[src/rtl/fwd_source_pipe_pkg.sv]
// ---------------------------------------------------------------------------
// fwd_source_pipe_pkg
// Shared definitions for the operand-forwarding producer slice:
//   - forwarding mux select encodings seen by the consumer side
//   - a handful of opcode constants used by the surrounding core
//   - ZERO_32BIT and the packed stage-entry width FWD_STAGE_W
// A stage entry is packed MSB->LSB as {valid, rd, reg_wr, is_load, alu_result}.
// ---------------------------------------------------------------------------
package fwd_source_pipe_pkg;

  localparam int XLEN_DEFAULT       = 32;
  localparam int REG_ADDR_W_DEFAULT = 5;

  // Operand source selects used by the bypass consumer
  typedef enum logic [1:0] {
    FORWARD_ORG = 2'b00,
    FORWARD_MEM = 2'b01,
    FORWARD_WB  = 2'b10
  } forward_sel_e;

  localparam logic [6:0] OPCODE_LOAD   = 7'b0000011;
  localparam logic [6:0] OPCODE_OP_IMM = 7'b0010011;
  localparam logic [6:0] OPCODE_STORE  = 7'b0100011;
  localparam logic [6:0] OPCODE_OP     = 7'b0110011;
  localparam logic [6:0] OPCODE_BRANCH = 7'b1100011;

  localparam logic [31:0] ZERO_32BIT = 32'h0000_0000;

  // Width of one packed stage entry: valid + reg_wr + is_load + rd + data
  function automatic int fwd_stage_w(input int xlen, input int reg_addr_w);
    return 3 + reg_addr_w + xlen;
  endfunction

  localparam int FWD_STAGE_W = fwd_stage_w(XLEN_DEFAULT, REG_ADDR_W_DEFAULT);

endpackage

[src/rtl/fwd_source_pipe_stage.sv]
// ---------------------------------------------------------------------------
// fwd_pipe_stage
// One pipeline register holding a packed stage entry whose MSB is the valid bit.
// Ports:
//   clk_i   clock
//   rst_i   synchronous active-high reset, clears the whole entry
//   hold_i  freeze the entry (takes priority over kill_i)
//   kill_i  capture d_i with the valid bit forced low (a bubble)
//   d_i     incoming entry
//   q_o     registered entry
// ---------------------------------------------------------------------------
module fwd_pipe_stage
  import fwd_source_pipe_pkg::*;
#(
  parameter int W = FWD_STAGE_W
) (
  input  logic         clk_i,
  input  logic         rst_i,
  input  logic         hold_i,
  input  logic         kill_i,
  input  logic [W-1:0] d_i,
  output logic [W-1:0] q_o
);

  logic [W-1:0] entry_q;
  logic [W-1:0] entry_d;

  // Hold wins over kill, so a kill raised during a hold only takes effect
  // on the first released cycle. A killed entry keeps its payload but is invalid.
  always_comb begin
    entry_d = entry_q;
    if (!hold_i) begin
      if (kill_i) begin
        entry_d = {1'b0, d_i[W-2:0]};
      end else begin
        entry_d = d_i;
      end
    end
  end

  always_ff @(posedge clk_i) begin
    if (rst_i) begin
      entry_q <= '0;
    end else begin
      entry_q <= entry_d;
    end
  end

  assign q_o = entry_q;

endmodule

[src/rtl/fwd_source_pipe.sv]
// ---------------------------------------------------------------------------
// fwd_source_pipe
// Producer end of the operand-forwarding interface. Carries each EX result
// through EX/MEM and MEM/WB, drives the MEM/WB bypass sources and flags
// load-use hazards against the instruction in ID.
// Optional feature macro: FWD_PERF_CNT_EN (stall / retired-write counters).
// Ports:
//   clk_i, rst_i                 clock, synchronous active-high reset
//   hold_i                       freeze both stages
//   ex_flush_i                   turn the EX instruction into a bubble
//   ex_valid_i, ex_rd_i, ex_reg_wr_i, ex_is_load_i, ex_alu_result_i
//                                EX instruction fields
//   id_rs1_i, id_rs2_i, id_use_rs1_i, id_use_rs2_i
//                                ID source operands
//   wb_load_data_i               load data for the load currently in WB
//   rd_mem_o, reg_file_wr_mem_o, fwd_mem_data_o   MEM bypass source
//   rd_wb_o, reg_file_wr_wb_o, fwd_wb_data_o      WB bypass source
//   load_use_stall_o             one-cycle stall request
//   perf_stall_cnt_o, perf_wb_cnt_o               performance counters
// ---------------------------------------------------------------------------
module fwd_source_pipe
  import fwd_source_pipe_pkg::*;
#(
  parameter int XLEN       = 32,
  parameter int REG_ADDR_W = 5,
  parameter int CNT_W      = 32
) (
  input  logic                  clk_i,
  input  logic                  rst_i,
  input  logic                  hold_i,
  input  logic                  ex_flush_i,
  input  logic                  ex_valid_i,
  input  logic [REG_ADDR_W-1:0] ex_rd_i,
  input  logic                  ex_reg_wr_i,
  input  logic                  ex_is_load_i,
  input  logic [XLEN-1:0]       ex_alu_result_i,
  input  logic [REG_ADDR_W-1:0] id_rs1_i,
  input  logic [REG_ADDR_W-1:0] id_rs2_i,
  input  logic                  id_use_rs1_i,
  input  logic                  id_use_rs2_i,
  input  logic [XLEN-1:0]       wb_load_data_i,
  output logic [REG_ADDR_W-1:0] rd_mem_o,
  output logic [REG_ADDR_W-1:0] rd_wb_o,
  output logic                  reg_file_wr_mem_o,
  output logic                  reg_file_wr_wb_o,
  output logic [XLEN-1:0]       fwd_mem_data_o,
  output logic [XLEN-1:0]       fwd_wb_data_o,
  output logic                  load_use_stall_o,
  output logic [CNT_W-1:0]      perf_stall_cnt_o,
  output logic [CNT_W-1:0]      perf_wb_cnt_o
);

  localparam int STAGE_W = fwd_stage_w(XLEN, REG_ADDR_W);

  logic [STAGE_W-1:0] ex_entry;
  logic [STAGE_W-1:0] mem_entry;
  logic [STAGE_W-1:0] wb_entry;

  logic                  mem_valid, mem_reg_wr, mem_is_load;
  logic [REG_ADDR_W-1:0] mem_rd;
  logic [XLEN-1:0]       mem_alu;
  logic                  wb_valid, wb_reg_wr, wb_is_load;
  logic [REG_ADDR_W-1:0] wb_rd;
  logic [XLEN-1:0]       wb_alu;

  logic wr_mem, wr_wb, stall;

  assign ex_entry = {ex_valid_i, ex_rd_i, ex_reg_wr_i, ex_is_load_i, ex_alu_result_i};

  // Flush only kills the EX->MEM hop; MEM->WB never kills, it just copies.
  fwd_pipe_stage #(.W(STAGE_W)) u_ex_mem (
    .clk_i  (clk_i),
    .rst_i  (rst_i),
    .hold_i (hold_i),
    .kill_i (ex_flush_i),
    .d_i    (ex_entry),
    .q_o    (mem_entry)
  );

  fwd_pipe_stage #(.W(STAGE_W)) u_mem_wb (
    .clk_i  (clk_i),
    .rst_i  (rst_i),
    .hold_i (hold_i),
    .kill_i (1'b0),
    .d_i    (mem_entry),
    .q_o    (wb_entry)
  );

  assign {mem_valid, mem_rd, mem_reg_wr, mem_is_load, mem_alu} = mem_entry;
  assign {wb_valid, wb_rd, wb_reg_wr, wb_is_load, wb_alu}      = wb_entry;

  // x0 writes are never advertised; a load in MEM has no data yet.
  assign wr_mem = mem_valid & mem_reg_wr & ~mem_is_load & (mem_rd != '0);
  assign wr_wb  = wb_valid & wb_reg_wr & (wb_rd != '0);

  // The bubble inserted by the stall moves the load to MEM, so this drops
  // by itself after one cycle.
  assign stall = ex_valid_i & ex_is_load_i & ex_reg_wr_i & (ex_rd_i != '0) & ~ex_flush_i
               & ((id_use_rs1_i & (id_rs1_i == ex_rd_i)) | (id_use_rs2_i & (id_rs2_i == ex_rd_i)));

  // All outputs read as zero while reset is asserted, even before the first edge.
  assign rd_mem_o          = rst_i ? '0 : mem_rd;
  assign rd_wb_o           = rst_i ? '0 : wb_rd;
  assign reg_file_wr_mem_o = ~rst_i & wr_mem;
  assign reg_file_wr_wb_o  = ~rst_i & wr_wb;
  assign fwd_mem_data_o    = rst_i ? '0 : mem_alu;
  assign fwd_wb_data_o     = rst_i ? '0 : (wb_is_load ? wb_load_data_i : wb_alu);
  assign load_use_stall_o  = ~rst_i & stall;

`ifdef FWD_PERF_CNT_EN
  logic [CNT_W-1:0] stall_cnt_q, stall_cnt_d;
  logic [CNT_W-1:0] wb_cnt_q, wb_cnt_d;

  // Saturating event counters; frozen cycles are not counted.
  always_comb begin
    stall_cnt_d = stall_cnt_q;
    wb_cnt_d    = wb_cnt_q;
    if (!hold_i) begin
      if (stall && (stall_cnt_q != '1)) begin
        stall_cnt_d = stall_cnt_q + CNT_W'(1);
      end
      if (wr_wb && (wb_cnt_q != '1)) begin
        wb_cnt_d = wb_cnt_q + CNT_W'(1);
      end
    end
  end

  always_ff @(posedge clk_i) begin
    if (rst_i) begin
      stall_cnt_q <= '0;
      wb_cnt_q    <= '0;
    end else begin
      stall_cnt_q <= stall_cnt_d;
      wb_cnt_q    <= wb_cnt_d;
    end
  end

  assign perf_stall_cnt_o = rst_i ? '0 : stall_cnt_q;
  assign perf_wb_cnt_o    = rst_i ? '0 : wb_cnt_q;
`else
  assign perf_stall_cnt_o = '0;
  assign perf_wb_cnt_o    = '0;
`endif

endmodule

[config.mk]
export PLATFORM = asap7
export DESIGN_NAME = fwd_source_pipe
export DESIGN_NICKNAME = d
export VERILOG_FILES = /design/src/rtl/fwd_source_pipe_pkg.sv /design/src/rtl/fwd_source_pipe_stage.sv /design/src/rtl/fwd_source_pipe.sv
export SDC_FILE = /design/constraint.sdc
export NUM_CORES = 1
export LEC_CHECK = 0
export ABC_AREA = 1
export BUFFER_PORTS_ARGS = -buffer_cell BUFx2_ASAP7_75t_R
export CAP_MARGIN = 20
export CORE_MARGIN = 1.2
export CORE_UTILIZATION = 54
export CORNER = WC
export CTS_CLUSTER_DIAMETER = 20
export DETAILED_ROUTE_END_ITERATION = 16
export GPL_TIMING_DRIVEN = 0
export PLACE_DENSITY = 0.84
export SYNTH_ARGS = -nofsm -noshare
export SYNTH_HDL_FRONTEND = slang
export SYNTH_SLANG_ARGS = --single-unit
[constraint.sdc]
# times in ps, capacitances in fF
create_clock -name clk_i -period 900 [get_ports clk_i]
set_input_delay 135 -clock clk_i [delete_from_list [all_inputs] [get_ports clk_i]]
set_output_delay 135 -clock clk_i [all_outputs]
set_load 2 [all_outputs]
==> results of run 1 <==
per-stage QoR:
stage          instance area, sq um  instances  setup WS (ps)  utilization (%)
2_1_floorplan                  71.5        623            458                -
3_3_place_gp                   85.7        867            418             68.9
3_5_place_dp                   85.7        867            417             68.9
4_1_cts                        87.8        883            351             70.6
5_1_grt                        87.8        883            338             70.6
6_report                       87.8        883            355             70.6
worst reg2reg max path: stages, from the launching register on:
cell      delay, ps
DFFHQNx1         89
BUFx4f           48
BUFx2            54
AOI21x1          23
metal layers:
layer	share of wire, %	track usage, %
M2	36	21.4
M3	47	20.3
M4	9.3	3.39
M5	7.3	5.28
M6	0	0
M7	0	0
power by group through the flow:
stage | sequential (mW) | clock, mW | combinational, mW
after floorplan | 0.0964 | 0 | 0.0443
after global placement | 0.0969 | 0 | 0.0574
after detailed placement | 0.0971 | 0 | 0.0582
after CTS | 0.0940 | 0.0603 | 0.0583
after global routing | 0.0943 | 0.0630 | 0.0612
final | 0.0940 | 0.0600 | 0.0583
worst max path at each step:
stage	end	slack, ps
global route	fwd_wb_data_o[15]	338
CTS	fwd_wb_data_o[15]	351
finish	fwd_wb_data_o[15]	355
detailed placement	fwd_wb_data_o[1]	417
global placement	fwd_wb_data_o[14]	418
floorplan	fwd_wb_data_o[14]	458
flip-flops by register name, summed over array words and instances, names as in the netlist:
name,cells
u_ex_mem.q_o,40
u_mem_wb.q_o,40
cell usage after synthesis, drive strengths merged:
cell type  number
OR2             1
DFFHQN         80
INV            11
AND3            1
AND4            1
XOR2           10
NAND2          66
BUF           171
OA21           17
NOR2           50
AOI21          37
OR3             2
OR4             1
TIELO           1
NAND3           2
OA211          66
AO21           40
OAI21           1
AND2            1
AND5            1
cells by family after synthesis:
kind of cell,share of synthesized area [%]
other,0.0636
DFF,33.9
AOI/OAI and AO/OA,25.3
xor gates and xnor gates,2.33
and+or+nand+nor,16.3
buffers and inverters,22.1
cells in the final DEF (no fill, tap or decap), drive strengths merged:
cell type	synthesis	final
AND4	1	1
AND2	1	1
OR2	1	1
OR3	2	2
XOR2	10	10
TIELO	1	64
OA21	17	17
DFFHQN	80	80
NAND3	2	2
OA211	66	66
AND3	1	1
NAND2	66	66
BUF	171	347
OAI21	1	1
INV	11	13
AND5	1	1
AO21	40	40
OR4	1	1
NOR2	50	50
AOI21	37	37
area by class of cell:
type | count | share of cell area [%]
tap | 82 | 2.72
sequential | 80 | 26.6
inverter | 11 | 0.631
timing repair buffer | 162 | 13.5
clock inverter | 2 | 0.216
clock buffer | 14 | 2.13
tie | 64 | 3.19
buffer | 171 | 16.7
multi-input combinational | 297 | 34.4
==> run metrics, run 1 <==
status=finished, final reports clean; WL/cell=1.81 um; vias in the first global route=5194; switching share of power=roughly 28%; RePlAce Congestion=about 0.56; Final Hold Fails=0; Detailed Routing Iterations Pass 1=3; ANT nets after route=0; Clock Pin Slew Worst Setup and Hold Paths=approximately 36 ps; register area share after synthesis=approximately a third; Crit path depth=6; drt total wl=roughly 1.6 mm; Clock Sinks=80; die width=approximately 14 um; Synth Instances=560; post-CTS sizing=0; Clock Skews=6.21 ps; most used cell along the critical path=BUFx4f; die height=between 10 and 15 um; Worst Setup SP=u_mem_wb.q_o[32]$_SDFFE_PP0N_; Setup CP Type=reg2out; CTS H-Tree Depth=3; Avg Inst Size Synth=0.123 sq um; area of the multi-input gates=slightly above 30 sq um; Total Neg Setup Slack=0 ps; area share of the leading cell type in the synthesized netlist=33.9%; Register Area=23.3 sq um; Worst R2R Start=u_mem_wb.q_o[32]$_SDFFE_PP0N_; DRC Markers=0; slew of the pin with the lowest slew margin=between 70 and 80 ps; synth top area cells=DFFHQNx1, BUFx2, OA211x2, NAND2x1, NOR2x1; final setup violation count=0; part of the power in combinational logic=approximately 28%; Int Power=around 150 uW; Placement Rows=around 40; clock period minus worst slack=roughly 540 ps; startpoint types=flip-flop; Max clock buf depth=2; Arrival @ worst endpoint=410 ps; Worst path slowest cell=DFFHQNx1; Critical Path RT=around 770 ps; clock latency on the worst-skew pair=roughly 93 ps; Worst Hold End=u_mem_wb.q_o[33]$_SDFFE_PP0N_; Layout fillers=a little under 700; FF-to-FF setup slack=671 ps; largest area contributor in the netlist=DFFHQNx1; CTS tree=built; max cap viols=0; clock root buffer=BUFx4; first-pass GRT wire length=between 2 and 3 mm; hold_buf cts=0; Max rail drop VDD=between 2000 and 2500 uV; M4 wire length=148 um; pwr dens=2420 nW/um^2; WL M3=around 750 um; pin count of the biggest net entering global routing=14; total clock buffers created by CTS=9; relative slew slack=75.3%; Final Max Slew Viols=0; worst hold stages=1; Seq pwr share=44.3%; I/O pin cnt=~230; Synth Cell Area=about 69 sq um; layout cell share with drive strength beyond 1=between 50 and 60%; hold path startpoint=u_mem_wb.q_o[33]$_SDFFE_PP0N_; hold slack=77.4 ps; vias per cell=6.10; RSZ-0062 raised after global routing=false; CP top delay family=buffers and inverters; DIE AREA=about 190 sq um; final period utilization=between 60% and 70%; fmax=between 1500 and 2000 MHz; cells on worst reg2reg path=3; Critical Path Fanout Max=10; number of diodes=0; Initial Util=about 55%; routed via count=approximately 5400; # nets final=between 800 and 900; largest stage delay on the critical path=about 90 ps; wl on M2=between 500 and 600 um; Reg-to-Reg End=u_mem_wb.q_o[32]$_SDFFE_PP0N_; total core area=approximately 120 sq um; critical-path cell list=BUFx4f > BUFx4f > NAND2x1 > OA211x2 > BUFx6f > BUFx2; Net Switching=between 50 and 60 uW; Buffers on Ports=between 150 and 200; worst min path class=reg2reg; P&R area growth vs syn=27.7%; Iter 0 DRT Violations=66; global route total overflow=0; clock power share=28.3%; WP buf/inv=4; Worst Setup End Kind=output pin; Lkg Pwr=between 1000 and 1500 nW; post-CTS setup buffer count=0; Total GRT Usage=between 10% and 20%; Seq cells post-synth=80; power after layout=around 210 uW; Yosys warnings=1; post-synthesis cell type count=26; DPL Wire Length=1.35 mm
Power figures use the tool's default switching activity.
==> run 2, diff against run 1 <==
--- a/config.mk
+++ b/config.mk
@@ -5,16 +5,16 @@
 export SDC_FILE = /design/constraint.sdc
 export NUM_CORES = 1
 export LEC_CHECK = 0
-export ABC_AREA = 1
+export ABC_AREA = 0
 export BUFFER_PORTS_ARGS = -buffer_cell BUFx2_ASAP7_75t_R
 export CAP_MARGIN = 20
 export CORE_MARGIN = 1.2
-export CORE_UTILIZATION = 54
+export CORE_UTILIZATION = 46
 export CORNER = WC
 export CTS_CLUSTER_DIAMETER = 20
 export DETAILED_ROUTE_END_ITERATION = 16
 export GPL_TIMING_DRIVEN = 0
-export PLACE_DENSITY = 0.84
+export PLACE_DENSITY = 0.75
 export SYNTH_ARGS = -nofsm -noshare
 export SYNTH_HDL_FRONTEND = slang
 export SYNTH_SLANG_ARGS = --single-unit
==> constraint.sdc (replaced) <==
# times in ps, capacitances in fF
create_clock -name clk_i -period 439 [get_ports clk_i]
set_input_delay 65.85 -clock clk_i [delete_from_list [all_inputs] [get_ports clk_i]]
set_output_delay 65.85 -clock clk_i [all_outputs]
set_load 2 [all_outputs]
==> run 2 against run 1 <==
Net effect:
- the run now ends with negative setup slack unresolved
- flip-flop and latch count stayed put
- combinational power is 130% higher
- global-route usage is 1.0 points lower
- sequential share of layout area is 2.2 points lower
- worst setup slack worse by 380 ps
- clock power is 70% higher
- critical path depth stayed put
- highest routed layer unchanged
==> run metrics, run 2 <==
status=finished with violations (was finished, final reports clean); violated checks=negative setup slack; DIE AREA=222 sq um (was 187 sq um); Worst R2R Start=u_mem_wb.q_o[32]$_SDFFE_PP0N_ (unchanged); final setup violation count=32 (was 0); fmax=~2200 MHz; most frequent cells in the layout=BUFx2, OA211x2, DFFHQNx1, TIELOx1, NAND2x1 (was BUFx2, DFFHQNx1, NAND2x1, OA211x2, TIELOx1); largest family of logic cells by synthesized area=simple AND/OR/NAND/NOR gates (was compound AO/OA/AOI/OAI gates); adder-cell share of the synthesized area=0% (unchanged); Synth Flop Type=DFFHQNx1 (unchanged); area share of the leading cell type in the synthesized netlist=32.5% (was 33.9%); part of the power in combinational logic=31.5% (was 27.5%); clock power share=24.0% (was 28.3%); most common cell in the netlist=BUFx2 (unchanged); global route total overflow=0 (unchanged); first-pass GRT wire length=2.68 mm (was 2.51 mm); Lkg Pwr=1440 nW (was 1180 nW); Seq pwr share=44.5% (was 44.3%); Crit path depth=6 (unchanged); routed via count=5661 (was 5389); WP buf/inv=3 (was 4); M4 wire length=174 um (was 148 um); layout cell share with drive strength beyond 1=61.5% (was 55.7%); Max clock buf depth=2 (unchanged); worst min path class=in2reg (was reg2reg); Simple-Gate Fraction of Synth Area=24.3% (was 16.3%); Final Hold Fails=0 (unchanged); largest area contributor in the netlist=DFFHQNx1 (unchanged); Critical Path Fanout Max=6 (was 10); # nets final=969 (was 884); critical-path cell list=BUFx6f > BUFx6f > AND2x2 > AO21x1 > AND2x2 > BUFx6f (was BUFx4f > BUFx4f > NAND2x1 > OA211x2 > BUFx6f > BUFx2); pwr dens=4460 nW/um^2 (was 2420 nW/um^2); most common cell after layout, fill and taps aside=BUFx2 (unchanged); Worst Setup SP=u_mem_wb.q_o[32]$_SDFFE_PP0N_ (unchanged); Placement Rows=45 (was 41); RSZ-0062 raised after global routing=true (was false); CTS tree=built (unchanged); Worst path slowest cell=DFFHQNx1 (unchanged); ANT nets after route=0 (unchanged); Detailed Routing Iterations Pass 1=4 (was 3); Avg Inst Size Synth=0.114 sq um (was 0.123 sq um); Synth Instances=631 (was 560); Synth Cell Area=71.8 sq um (was 68.8 sq um); clock period minus worst slack=462 ps; largest stage delay on the critical path=104 ps (was 88 ps); post-synthesis cell type count=25 (was 26); switching share of power=28.1% (about the same); Final Max Slew Viols=0 (unchanged); DP Worst Slack=12.1 ps (was 417 ps); async set or reset register ratio after synthesis=0% (unchanged); XOR/XNOR Fraction of Synth Area=2.25% (was 2.33%); complex-gate fraction of the synthesized area=17.0% (was 25.3%); I/O pin cnt=229 (unchanged); Critical Path RT=373 ps (was 765 ps); Int Power=306 uW (was 151 uW); CP endpoint=fwd_wb_data_o[22] (was fwd_wb_data_o[15]); DRC Markers=0 (unchanged); die height=14.9 um (was 13.7 um); slew of the pin with the lowest slew margin=102 ps (was 78.9 ps); CP top delay family=buffers and inverters (unchanged); Clock Skews=5.96 ps (was 6.21 ps); drt total wl=1.71 mm (was 1.60 mm); Buffers on Ports=162 (unchanged); max cap viols=0 (unchanged); DPL Wire Length=1.39 mm (was 1.35 mm); Setup CP Type=reg2out (unchanged); Finished Layout Cells=975 (was 883); Clock Pin Slew Worst Setup and Hold Paths=37 ps (was 36 ps); final core occ=63.5% (was 70.6%); synth top area cells=DFFHQNx1, BUFx2, OA211x2, NAND2x1, AND2x2 (was DFFHQNx1, BUFx2, OA211x2, NAND2x1, NOR2x1); hold_buf cts=0 (unchanged); Arrival @ worst endpoint=396 ps (was 410 ps); FF-to-FF setup slack=136 ps (was 671 ps); vias per cell=5.81 (was 6.10); Max rail drop VDD=1680 uV (was 2370 uV); CTS H-Tree Depth=3 (unchanged); commonest cells in the netlist=BUFx2, DFFHQNx1, OA211x2 (was BUFx2, DFFHQNx1, NAND2x1, OA211x2, NOR2x1); Yosys warnings=1 (unchanged); vias in the first global route=5551 (was 5194); Seq cells post-synth=80 (unchanged); pin count of the biggest net entering global routing=13 (was 14); Total Neg Setup Slack=-617 ps (was 0 ps); number of diodes=0 (unchanged); Worst Setup End Kind=output pin (unchanged); Total GRT Usage=9.26% (was 10.3%); startpoint types=flip-flop (unchanged); WL M3=795 um (was 751 um); cells on worst reg2reg path=6 (was 3); WL/cell=1.75 um (was 1.81 um); Net Switching=120 uW (was 59.7 uW); final period utilization=105%; total core area=151 sq um (was 124 sq um); wl on M2=622 um (was 581 um); Reg-to-Reg End=u_mem_wb.q_o[32]$_SDFFE_PP0N_ (unchanged); power after layout=427 uW (was 212 uW); Placed Instances=946 (was 867); total clock buffers created by CTS=9 (unchanged); clock latency on the worst-skew pair=92 ps (was 93 ps); clock root buffer=BUFx4 (unchanged); Initial Util=47.6% (was 55.3%); register area share after synthesis=32.5% (was 33.9%); Iter 0 DRT Violations=107 (was 66); RePlAce Congestion=0.550 (was 0.556); worst setup margin=-22.6 ps (was 355 ps); P&R area growth vs syn=33.4% (was 27.7%); die width=14.9 um (was 13.7 um); Clock Sinks=80 (unchanged); most used cell along the critical path=BUFx6f (was BUFx4f); relative slew slack=68.2% (was 75.3%)
run 2: changes by cell type in the layout (fill, tap and decap cells not counted), sizes merged, moves of 3 or more:
cell	previous run	this run
XNOR2	0	10
INV	13	48
XOR2	10	0
AND2	1	56
AOI21	37	0
NAND2	66	63
OA21	17	1
BUF	347	373
OA211	66	80
AO21	40	32
OR2	1	16
run 2: worst min path at each step:
stage	from	end	slack (ps)	cells after the start
6_report	ex_valid_i	u_ex_mem.q_o[39]$_SDFFE_PP0N_	30	3
5_1_grt	ex_valid_i	u_ex_mem.q_o[39]$_SDFFE_PP0N_	26	3
4_1_cts	ex_valid_i	u_ex_mem.q_o[39]$_SDFFE_PP0N_	28	3
3_5_place_dp	ex_valid_i	u_ex_mem.q_o[39]$_SDFFE_PP0N_	133	3
3_3_place_gp	ex_valid_i	u_ex_mem.q_o[39]$_SDFFE_PP0N_	132	3
2_1_floorplan	ex_valid_i	u_ex_mem.q_o[39]$_SDFFE_PP0N_	102	2
run 2: stage by stage:
stage | hold slack, ps | area, sq um
floorplan | 102 | 74.6
global placement | 132 | 89.0
detailed placement | 133 | 89.0
CTS | 28.0 | 94.7
global route | 25.6 | 95.8
finish | 30.2 | 95.8
run 2: kinds of logic after synthesis:
| kind of cell | count (synthesis) |
|---|---|
| buf+inv | 230 |
| other cells | 1 |
| compound gates | 113 |
| flops | 80 |
| xor+xnor | 10 |
| simple gates | 197 |
run 2: tightest hold or removal path: cells and delay by family:
family,cells,cell delay [ps]
compound gates,1,34
buf+inv,1,24
simple gates,1,22
run 2: repair_timing:
action | in CTS | in global routing
setup buffers | 5 | 6
pin swaps | 0 | 1
setup endpoints to repair | 32 | 33
cloned | 3 | 0
resized for setup | 97 | 11
run 2: routing by layer:
metal	global-route usage, %	vias up	share of wire, %
M7	0	-	0
M3	18.5	368	47
M6	0	0	0
M1	-	2317	-
M5	4.39	0	6.7
M4	3.70	130	10
M2	18.6	2846	36
run 2: power by group through the flow:
stage | sequential [mW] | clock, mW | combinational, mW
floorplan | 0.196 | 0 | 0.0923
global placement | 0.196 | 0 | 0.119
detailed placement | 0.197 | 0 | 0.120
CTS | 0.190 | 0.103 | 0.132
global route | 0.191 | 0.109 | 0.141
finish | 0.190 | 0.102 | 0.134
run 2: cell type report:
type,count,area [sq um]
buffer,184,15.4
clock buffer,13,1.43
clock inverter,2,0.146
fill,840,55.1
inverter,46,2.13
multi-input combinational,320,32.5
sequential,80,23.3
tap,90,2.62
tie,64,2.80
timing repair buffer,176,15.5
==> run 3, diff against run 2 <==
--- a/config.mk
+++ b/config.mk
@@ -11,6 +11,7 @@
 export CORE_MARGIN = 1.2
 export CORE_UTILIZATION = 46
 export CORNER = WC
+export CTS_BUF_LIST = BUFx2_ASAP7_75t_R BUFx4_ASAP7_75t_R BUFx8_ASAP7_75t_R
 export CTS_CLUSTER_DIAMETER = 20
 export DETAILED_ROUTE_END_ITERATION = 16
 export GPL_TIMING_DRIVEN = 0
==> run 3 against run 2 <==
Net effect:
- the flow still finishes with violations (negative setup slack)
- clock skew is 0.12 ps lower
- clock power hardly changed
- critical path depth stayed put
- register-to-register slack hardly changed
- final cell count stayed put
- sequential share of layout area hardly changed
- flip-flop and latch count stayed put
- total power is 0.41% lower
- worst setup slack hardly changed
==> run metrics, run 3 (synthesized netlist as in run 2, its figures left out) <==
status=finished with violations (unchanged); violated checks=negative setup slack (unchanged); global route total overflow=0 (unchanged); final period utilization=105% (about the same); Final Max Slew Viols=0 (unchanged); Worst Setup SP=u_mem_wb.q_o[32]$_SDFFE_PP0N_ (unchanged); Layout fillers=833 (was 840); worst setup margin=-22.6 ps (about the same); Worst R2R Start=u_mem_wb.q_o[32]$_SDFFE_PP0N_ (unchanged); Net Switching=119 uW (was 120 uW); clock power share=23.6% (was 24.0%); P&R area growth vs syn=33.4% (about the same); die width=14.9 um (unchanged); RePlAce Congestion=0.550 (unchanged); WP buf/inv=3 (unchanged); Worst Setup End Kind=output pin (unchanged); CP top delay family=buffers and inverters (unchanged); Top Metal Used=M5 (unchanged); total core area=151 sq um (unchanged); Placed Instances=946 (unchanged); Clock Sinks=80 (unchanged); # nets final=969 (unchanged); wl on M2=624 um (was 622 um); slew of the pin with the lowest slew margin=102 ps (about the same); startpoint types=flip-flop (unchanged); most common cell after layout, fill and taps aside=BUFx2 (unchanged); clock latency on the worst-skew pair=91 ps (was 92 ps); pwr dens=4440 nW/um^2 (was 4460 nW/um^2); Register Area=23.3 sq um (unchanged); RSZ-0062 raised after global routing=true (unchanged); Finished Layout Cells=975 (unchanged); hold_buf cts=0 (unchanged); critical-path cell list=BUFx6f > BUFx6f > AND2x2 > AO21x1 > AND2x2 > BUFx6f (unchanged); worst min path class=in2reg (unchanged); clock period minus worst slack=462 ps (about the same); Arrival @ worst endpoint=396 ps (about the same); Worst path slowest cell=DFFHQNx1 (unchanged); switching share of power=28.1% (about the same); Int Power=304 uW (was 306 uW); routed via count=5647 (was 5661); first-pass GRT wire length=2.68 mm (about the same); max cap viols=0 (unchanged); DIE AREA=222 sq um (unchanged); part of the power in combinational logic=31.6% (was 31.5%); DRC Markers=0 (unchanged); Total GRT Usage=9.25% (was 9.26%); Clock Skews=5.84 ps (was 5.96 ps); Placement Rows=45 (unchanged); Critical Path RT=373 ps (about the same); number of diodes=0 (unchanged); Max rail drop VDD=1770 uV (was 1680 uV); die height=14.9 um (unchanged); fmax=2170 MHz (about the same); Max clock buf depth=2 (unchanged); Final Hold Fails=0 (unchanged); area of the multi-input gates=32.5 sq um (unchanged); Seq pwr share=44.7% (was 44.5%); M4 wire length=178 um (was 174 um); pin count of the biggest net entering global routing=13 (unchanged); largest stage delay on the critical path=104 ps (about the same); power after layout=425 uW (was 427 uW); total clock buffers created by CTS=9 (unchanged); DPL Wire Length=1.39 mm (unchanged); vias per cell=5.79 (was 5.81); DP Worst Slack=12.1 ps (unchanged); final setup violation count=32 (unchanged); clock root buffer=BUFx4 (unchanged); drt total wl=1.71 mm (about the same); Detailed Routing Iterations Pass 1=4 (unchanged); relative slew slack=68.1% (was 68.2%); CTS tree=built (unchanged); I/O pin cnt=229 (unchanged); vias in the first global route=5568 (was 5551); WL/cell=1.75 um (about the same); layout cell share with drive strength beyond 1=61.5% (unchanged); Initial Util=47.6% (unchanged); Critical Path Fanout Max=6 (unchanged); most frequent cells in the layout=BUFx2, OA211x2, DFFHQNx1, TIELOx1, NAND2x1 (unchanged); most used cell along the critical path=BUFx6f (unchanged); Clock Pin Slew Worst Setup and Hold Paths=37 ps (about the same); Iter 0 DRT Violations=103 (was 107); Buffers on Ports=162 (unchanged); WL M3=795 um (unchanged); ANT nets after route=0 (unchanged); Lkg Pwr=1440 nW (about the same); CTS H-Tree Depth=3 (unchanged); hold path startpoint=ex_valid_i (unchanged); Setup CP Type=reg2out (unchanged)
run 3: per-layer routing:
layer	up-vias	GRT usage, %
M1	2317	-
M2	2839	18.6
M3	363	18.6
M4	128	4.02
M5	0	3.91
M6	0	0
M7	-	0
run 3: metrics by stage:
step	util, %	cell area (sq um)	setup TNS [ps]	hold WS (ps)
after floorplan	-	74.6	0	102
after global placement	59.0	89.0	0	132
after detailed placement	59.0	89.0	0	133
after CTS	62.8	94.7	-605	28.5
after global routing	63.5	95.8	-998	26.7
final	63.5	95.8	-616	30.3
run 3: tightest hold or removal path, cell delays in order:
cell	delay, ps
BUFx2	24
AND3x1	22
OA21x2	34
run 3: final timing paths:
| path | slack, ps | to | cells after the start |
|---|---|---|---|
| worst max-delay path | -23 | fwd_wb_data_o[22] | 6 |
| worst min-delay path | 30 | u_ex_mem.q_o[39]$_SDFFE_PP0N_ | 3 |
| worst max register to register | 136 | u_mem_wb.q_o[32]$_SDFFE_PP0N_ | 6 |
| worst min register to register | 135 | u_ex_mem.q_o[39]$_SDFFE_PP0N_ | 3 |
run 3: layout make-up:
type / count / share of cell area [%]
sequential: 80 / 24.3
buffer: 184 / 16.1
timing repair buffer: 176 / 16.2
clock buffer: 12 / 1.40
inverter: 46 / 2.22
tie: 64 / 2.92
clock inverter: 3 / 0.213
multi-input combinational: 320 / 33.9
tap: 90 / 2.74
run 3: power groups by stage:
stage / sequential, mW / clock, mW / combinational (mW)
4_1_cts: 0.190 / 0.101 / 0.132
3_5_place_dp: 0.197 / 0 / 0.120
2_1_floorplan: 0.196 / 0 / 0.0923
5_1_grt: 0.191 / 0.107 / 0.141
6_report: 0.190 / 0.100 / 0.134
3_3_place_gp: 0.196 / 0 / 0.119
run 3: repair_timing:
item	in CTS	in global routing
gates cloned	3	0
setup endpoints to repair	32	33
gates resized for setup	98	11
setup buffers	5	6
pin swaps	0	1
endpoints found under the hold margin	0	0
